[config.mk]
export PLATFORM = ihp-sg13g2
export DESIGN_NAME = io1out_pad
export DESIGN_NICKNAME = d
export VERILOG_FILES = /design/src/rtl/io1out_pad.sv
export SDC_FILE = /design/constraint.sdc
export NUM_CORES = 1
export LEC_CHECK = 0
export ABC_AREA = 1
export BUFFER_PORTS_ARGS = -buffer_cell sg13g2_buf_4
export CORE_AREA = 20 20 83 86
export CTS_CLUSTER_DIAMETER = 80
export DETAILED_ROUTE_END_ITERATION = 12
export DIE_AREA = 0 0 103 106
export SYNTH_ARGS = -nofsm -noshare
export SYNTH_HDL_FRONTEND = slang
export SYNTH_SLANG_ARGS = --single-unit
[constraint.sdc]
create_clock -name clk -period 1.25 [get_ports clk]
set_input_delay 0.3125 -clock clk [delete_from_list [all_inputs] [get_ports clk]]
set_output_delay 0.3125 -clock clk [all_outputs]
set_load 0.01 [all_outputs]
[src/rtl/io1out_pad.sv]
// io1out_pad: 1-bit output pad. Selects one of four tile-side sources, can
// register it, and drives the package pin behind an output-enable turnaround
// guard. The guard keeps the pad from driving while another driver may still
// be active.
module io1out_pad #(
    parameter int   TURN_CYCLES = 2,
    parameter logic INIT_VALUE  = 1'b0
) (
    input  logic       clk,
    input  logic       rst,
    input  logic       pin_0,
    input  logic       pin_1,
    input  logic       pin_2,
    input  logic       pin_3,
    input  logic       config_en,
    input  logic [3:0] config_data,
    output logic [0:0] top_pin,
    output logic       top_pin_oe
);

    // The counter is loaded with TURN_CYCLES-1, so it only has to hold that value.
    localparam int CNT_W = (TURN_CYCLES > 1) ? $clog2(TURN_CYCLES) : 1;
    localparam logic [CNT_W-1:0] CNT_LOAD =
        (TURN_CYCLES > 0) ? CNT_W'(TURN_CYCLES - 1) : CNT_W'(0);

    typedef enum logic [1:0] {
        ST_OFF   = 2'b00,
        ST_ARM   = 2'b01,
        ST_DRIVE = 2'b10
    } state_t;

    logic [1:0]       r_sel;
    logic             r_reg_mode;
    logic             r_oe_en;
    logic             r_data_q;
    logic             r_oe;
    logic [CNT_W-1:0] r_cnt;
    state_t           r_state;
    logic             w_mux_out;

    // Configuration register: all four fields load together on a write strobe.
    always_ff @(posedge clk or posedge rst) begin
        if (rst) begin
            r_sel      <= 2'd0;
            r_reg_mode <= 1'b0;
            r_oe_en    <= 1'b0;
        end else if (config_en) begin
            r_sel      <= config_data[1:0];
            r_reg_mode <= config_data[2];
            r_oe_en    <= config_data[3];
        end
    end

    // Source select across the four tile sides.
    always_comb begin
        w_mux_out = pin_0;
        case (r_sel)
            2'd0: w_mux_out = pin_0;
            2'd1: w_mux_out = pin_1;
            2'd2: w_mux_out = pin_2;
            2'd3: w_mux_out = pin_3;
            default: w_mux_out = pin_0;
        endcase
    end

    // Free-running capture of the selected source, used in registered mode.
    always_ff @(posedge clk or posedge rst) begin
        if (rst) begin
            r_data_q <= INIT_VALUE;
        end else begin
            r_data_q <= w_mux_out;
        end
    end

    // OE turnaround FSM. r_oe is updated together with the state, so it is
    // high exactly when the state is DRIVE and comes straight from a flop.
    always_ff @(posedge clk or posedge rst) begin
        if (rst) begin
            r_state <= ST_OFF;
            r_cnt   <= CNT_W'(0);
            r_oe    <= 1'b0;
        end else begin
            case (r_state)
                ST_OFF: begin
                    if (r_oe_en) begin
                        if (TURN_CYCLES == 0) begin
                            r_state <= ST_DRIVE;
                            r_oe    <= 1'b1;
                        end else begin
                            r_state <= ST_ARM;
                            r_cnt   <= CNT_LOAD;
                            r_oe    <= 1'b0;
                        end
                    end
                end
                ST_ARM: begin
                    // Abort wins over completion of the guard interval.
                    if (!r_oe_en) begin
                        r_state <= ST_OFF;
                        r_oe    <= 1'b0;
                    end else if (r_cnt == CNT_W'(0)) begin
                        r_state <= ST_DRIVE;
                        r_oe    <= 1'b1;
                    end else begin
                        r_cnt <= r_cnt - CNT_W'(1);
                    end
                end
                ST_DRIVE: begin
                    // Release is immediate; only the turn-on is guarded.
                    if (!r_oe_en) begin
                        r_state <= ST_OFF;
                        r_oe    <= 1'b0;
                    end
                end
                default: begin
                    r_state <= ST_OFF;
                    r_oe    <= 1'b0;
                end
            endcase
        end
    end

    assign top_pin_oe = r_oe;
    // Bypass mode passes the source through with no latency; registered mode adds one cycle.
    assign top_pin[0] = r_oe ? (r_reg_mode ? r_data_q : w_mux_out) : INIT_VALUE;

endmodule

# == Word-level counts from Yosys, hierarchy flattened ==
# Index checks and enable logic that the tools add are counted.
# word_totals
register_bits,9
latch_bits,0
mem_bits_rw,0
rom_bits,0
in_bits,11
output_inout_bits,2
wordCells,39
mem_count,0
# op_classes
addsub,1
n_mul,0
n_div,0
n_lt_le_gt_ge,0
n_eq_ne,9
n_shift,0
muxes,17
bitwise_logic,0
reduce_logical,5
# ops
operator,n
2-to-1 mux 1 bit,9
2-to-1 mux 2 bit,4
"== test 2 bit, second input constant",3
"!= test 2 bit, second input constant",3
one-hot mux 2 bit (3 select lines),1
AND reduction 3 bit,2
"== test 2 x 1 -> 1 bit, second input constant",2
logical NOT 2 bit,2
one-hot mux 1 bit (4 select lines),1
"!= test 3 bit, second input constant",1
one-hot mux 1 bit (3 select lines),1
one-hot mux 1 bit (2 select lines),1
nonzero test 2 bit,1
"subtractor 1 bit, second input constant",1

# == Longest topological paths before layout ==
# Gate-level depths: netlist (run 1).
# depth
depth_word,4
depth_mapped,5
ltp_nobuf,5

# == Least setup slack after synthesis (run 1) ==
# OpenSTA, ideal clock, no wires.
# synth_timing
path_kind,input to output
startpoint,input pin_1
endpoint,output top_pin
arrival_ns,0.541
required_time_ns,0.938
slack_ns,0.396
path_stages,4
path_buffers,0
cell_sequence,nand2_1 nand3_1 nand2_2 a21oi_2
# synth_via
elab_chain_len,3
# synth_rtl
element,line,rtl
start: declaration,12,"input logic pin_1,"
one-hot mux 1 bit (4 select lines),57,case (r_sel)
2-to-1 mux 1 bit (2 in a row),125,assign top_pin[0] = r_oe ? (r_reg_mode ? r_data_q : w_mux_out) : INIT_VALUE;
end: declaration,17,"output logic [0:0] top_pin,"
# Every way passes these cells.

# == Worst setup path in the final report (run 1) ==
# layout_timing
startpoint,register r_sel[0]
endpoint,output top_pin
# layout_via
elab_chain_len,4
word_cells_on_any_way,7
cone_classes,3 x eq/ne; 3 x mux; 1 x reduce/logical
# layout_rtl
element,line,rtl
start: declaration,32,logic [1:0] r_sel;
start signal: assignment,48,r_sel <= config_data[1:0];
== test 2 bit (tied with other cells),57,
one-hot mux 1 bit (4 select lines) (*),57,
2-to-1 mux 1 bit (*) (2 in a row),125,
# Every way passes the cells marked *; elsewhere a longest branch is shown, timed or not.

==> flow_summary.toml, run 1 <==
[clock_tree]
clk_pin_slew_ns = 0.05
cts_resized = 0
numCtsBuffers = 3
cts-root-buf = "buf_2"
post_cts.repair.setup_buffers = 0
cts_tree = "built"
cts_hold_buffers = 0
h-tree-depth = 1
cts_num_sinks = 8
clk_path_buf_depth = 2
clk_latency_ns = 0.15

[drt]
wl_metal4_um = 0
dr_total_vias = 302
drt-metal2-wl_um = 541
drtAntennaViolNets = 0
dr.pass1.iters = 2
drtIter0Drc = 10
wl_mm = 1.24
drc = 0
wl_per_cell_um = 22.9
via_per_inst = 5.59
routed-wl-metal3_um = 697

[timing]
fin_crit_ns = 1.05
worst_slew_pin_slew_ns = 0.213
finalClockSkew_ns = 0.00146
drv_fanout = 0
setup_tns_ns = 0
fmax_mhz = 950
hold_viol_final = 0
rsz0062_at_grt = "no"
slew_headroom = 0.915
setup_viol = 0
fin_crit_sh = 0.842
slew_violations = 0

[flow_run]
maxCapViolCount = 0

[global_routing]
grt_pass1_wl_mm = 1.96
grtUsageTotal = 0.0182
grt_antenna_before_repair = 0
grt_max_degree = 9
grt_pass1_vias = 325
grt_overflow = 0

[place]
portBuffers = 12
gp_congestion = 0.540
dp_hpwl_um = 983

[setup_path]
r2r_setup_slack_ns = 0.67
crit_slowest_cell = "dfrbpq_1"
crit_family = "flip-flops"
crit_path_end_kind = "output port"
critPathLaunchType = "flip-flop"
path_class = "flip-flop to output port"
critPathMaxStageDelay_ns = 0.23
r2r_start = "r_sel[0]"
r2r_end = "r_data_q"
rr_worst_depth = 5
path_cells = "nand2_1, nand3_1, nand2_2, a21oi_2, buf_4"
crit_required_ns = 0.94
critPathArrivalTime_ns = 0.74
critPathMaxFanout = 3
critPathBufInv = 1

[worst_hold_path]
min_path_cells = 1
hp-class = "flip-flop to flip-flop"
whs_endpoint = "r_state[0]"
hold_start = "r_state[0]"

[logic_synthesis]
yosys_register_bits = 8
yosysMostFrequentCell = "dfrbpq_1"
synth_largest_area_cell = "dfrbpq_1"
yosysUniqueCellTypes = 12
synth_top_flop_cell = "dfrbpq_1"
avgSynthCellArea_um2 = 16.8
syn-num-nets = 50
yosysTopAreaCellShare = 0.598
ys_warn_count = 1
syn_inst = 39
ys_seq_area_frac = 0.598
synthTopCellsByArea = "dfrbpq_1 (60%), nand2_1 (7.8%), o21ai_1 (6.9%), inv_1 (4.2%), a21oi_1 (4.2%)"
yosys-top-cells-count = "dfrbpq_1 (8), nand2_1 (7), inv_1 (5), o21ai_1 (5), a21oi_1 (3)"
synth_area_um2 = 655

[run_status]
status = "finished clean"

[finish]
area_growth_pct = 30.7
final_nets = 67
drive_gt1_frac = 0.389
n_antenna_cell = 0
nFillCells = 271

[floorplan]
rows = 16
die_h_um = 106
initial_core_util = 0.174
coreArea_um2 = 3770
dieArea_um2 = 10900
io_pins = 13
tap_cells = 0
die_w_um = 103

[pwr]
power.leakage_nw = 186
power_mw = 0.610
peakVddDrop_mv = 1.49
power_density_nw_per_um2 = 713
## registers in the layout, indices dropped and copies added, names as in the netlist
register    count
r_data_q        1
top_pin_oe      1
r_oe_en         1
r_cnt           1
r_sel           2
r_reg_mode      1
r_state         1
## cell families after synthesis
| logic type | after synthesis | synth area share |
|---|---|---|
| AO/OA/AOI/OAI | 9 | 0.133 |
| buffers and inverters | 8 | 0.0803 |
| flip-flops | 8 | 0.598 |
| multiplexers | 1 | 0.0277 |
| AND/OR/NAND/NOR | 13 | 0.161 |
## routing by layer
metal	share of wire	vias to the layer above	track usage
Metal1	-	161	-
Metal2	0.44	141	0.0368
Metal3	0.56	0	0.0359
Metal4	0	0	0
Metal5	0	-	0
## worst max path at each step
stage               cells past startpoint  slack [ns]  endpoint      from
global placement                        6        0.22   top_pin     pin_1
finish                                  5        0.20   top_pin  r_sel[0]
global route                            5        0.14   top_pin  r_sel[0]
CTS                                     5        0.18   top_pin  r_sel[0]
floorplan                               4        0.40   top_pin     pin_1
detailed placement                      6        0.22   top_pin     pin_1
## layout make-up
| cell class | instances | area [um^2] | share of cell area |
|---|---|---|---|
| timing repair buffer | 12 | 174 | 0.203 |
| multi-input combinational | 23 | 210 | 0.246 |
| clock buffer | 3 | 27.2 | 0.0318 |
| inverter | 8 | 52.6 | 0.0614 |
| sequential | 8 | 392 | 0.458 |
## worst register-to-register path: cells and delay by family (launching register included)
kind | cells | stage delay [ns]
and+or+nand+nor | 3 | 0.17
buffers and inverters | 2 | 0.07
DFF | 1 | 0.23
## power by group
part | switching [mW] | internal [mW] | total (mW)
logic | 0.0470 | 0.0467 | 0.0937
registers | 0.0173 | 0.398 | 0.416
clock network | 0.0537 | 0.0474 | 0.101
## per-stage QoR
| step | instance area [um^2] | std cells | utilization | setup WS (ns) | hold slack, ns |
|---|---|---|---|---|---|
| after floorplan | 655 | 39 | - | 0.396 | 0.261 |
| after global placement | 829 | 51 | 0.220 | 0.221 | 0.272 |
| after detailed placement | 829 | 51 | 0.220 | 0.216 | 0.279 |
| after CTS | 856 | 54 | 0.227 | 0.182 | 0.295 |
| after global routing | 856 | 54 | 0.227 | 0.135 | 0.315 |
| final | 856 | 54 | 0.227 | 0.197 | 0.295 |
## placed cells by master (no fill, tap or decap), drive strengths merged
master | Yosys | final
buf | 0 | 15
nand2 | 9 | 9
dfrbpq | 8 | 8
inv | 8 | 8
o21ai | 5 | 5
a21oi | 4 | 4
nor2 | 2 | 2
nand3 | 2 | 2
mux2 | 1 | 1
Note: power is estimated with default switching activity, not from simulation.
==> run 2, diff against run 1 <==
- clock period: 1.25 -> 0.96 ns (I/O delays scaled with it)
==> flow_summary.toml, run 2 (synthesis gave the netlist of run 1 again) <==
[floorplan]
die_h_um = 106
initial_core_util = 0.174
die_w_um = 103
io_pins = 13
dieArea_um2 = 10900
tap_cells = 0
rows = 16
coreArea_um2 = 3770

[clock_tree]
clk_latency_ns = 0.15
h-tree-depth = 1
clk_pin_slew_ns = 0.05
cts-root-buf = "buf_2"
cts_num_sinks = 8
clk_path_buf_depth = 2
cts_tree = "built"
cts_hold_buffers = 0
numCtsBuffers = 3

[setup_path]
path_class = "flip-flop to output port"
path_cells = "inv_4, nand2_2, nand3_1, nand2_2, a21oi_2, buf_8"
crit_required_ns = 0.72
crit_path_end_kind = "output port"
crit_top_cell = "nand2_2"
critPathArrivalTime_ns = 0.72
critPathMaxFanout = 3
critPathLaunchType = "flip-flop"
critPathMaxStageDelay_ns = 0.21
crit_slowest_cell = "dfrbpq_2"

[global_routing]
grt_max_degree = 9
grt_pass1_vias = 321
grt_pass1_wl_mm = 1.96
grtUsageTotal = 0.0178
grt_antenna_before_repair = 0
grt_overflow = 0

[timing]
fin_crit_sh = 0.996
finalClockSkew_ns = 0.0000544
drv_fanout = 0
hold_viol_final = 0
slew_headroom = 0.914
rsz0062_at_grt = "yes"
slew_violations = 0
setup_tns_ns = 0
fin_crit_ns = 0.956
worst_slew_pin_slew_ns = 0.215
setup_viol = 0
fmax_mhz = 1050
hold_ws_ns = 0.247

[drt]
wl_per_cell_um = 21.7
drtAntennaViolNets = 0
drc = 0
via_per_inst = 5.38
dr_total_vias = 296
wl_metal4_um = 26
drt-metal2-wl_um = 488
wl_mm = 1.19
dr.pass1.iters = 4
routed-wl-metal3_um = 678
drtIter0Drc = 22

[finish]
layout_common_cells = "buf_4 (11), dfrbpq_1 (7), nand2_1 (6)"
n_antenna_cell = 0
largest_reg_flops = 2
fin_util = 0.233
largest_register = "r_sel"
area_growth_pct = 34.1
finalNonFillerCells = 55
final_nets = 68
layout_commonest_cell = "buf_4"
drive_gt1_frac = 0.418

[pwr]
power_density_nw_per_um2 = 916
peakVddDrop_mv = 4.54
power.leakage_nw = 186
power_mw = 0.804

[place]
dp_hpwl_um = 988
dp_cells = 51
portBuffers = 12
gp_congestion = 0.542

[run_status]
status = "finished clean"

[flow_run]
maxCapViolCount = 0

[worst_hold_path]
hp-class = "input pin to flip-flop"
## run 2: cell types whose count changed in the layout (fill, tap and decap cells not counted), sizes merged
| cell | previous run | this run |
|---|---|---|
| buf | 15 | 16 |
## run 2: layout make-up
cell class | instances | area [um^2]
fill | 266 | 2900
clock buffer | 3 | 27.2
timing repair buffer | 13 | 191
inverter | 8 | 52.6
sequential | 8 | 394
multi-input combinational | 23 | 214
## run 2: metal layers
metal / vias to the layer above / part of all wire / global-route usage
Metal1: 162 / - / -
Metal5: - / 0 / 0
Metal2: 126 / 0.41 / 0.0372
Metal4: 0 / 0.022 / 0
Metal3: 8 / 0.57 / 0.0342
## run 2: metrics by stage
stage | area [um^2] | setup slack, ns
global placement | 829 | 0.0769
detailed placement | 829 | 0.0692
finish | 878 | 0.00428
CTS | 878 | -0.00664
global route | 878 | -0.0507
floorplan | 655 | 0.251
## run 2: final timing paths
check	start	end	slack, ns	cells past startpoint
max in group asynchronous	rst	r_reg_mode	0.47	2
min reg2reg	r_state[0]	r_state[0]	0.29	1
max	r_sel[0]	top_pin	0.004	6
min in group asynchronous	rst	r_oe_en	0.46	2
min	config_data[1]	r_sel[1]	0.25	3
max reg2reg	r_sel[0]	r_data_q	0.34	6
## run 2: where the power goes
group / internal [mW] / switching, mW / total (mW)
Clock: 0.0617 / 0.0688 / 0.131
Sequential: 0.520 / 0.0219 / 0.542
Combinational: 0.0684 / 0.0632 / 0.132
Total: 0.650 / 0.154 / 0.804
## run 2: worst max-delay path, delay by kind of cell, from the launching register on
kind / cells / cell delay, ns
flops: 1 / 0.21
simple gates: 3 / 0.17
buf+inv: 2 / 0.12
compound gates: 1 / 0.07
## run 2: timing repair
action | in CTS | in global routing
endpoints found under the hold margin | 0 | 0
endpoints found under the setup margin | 1 | 1
setup buffers | 1 | 0
resized for setup | 3 | 0
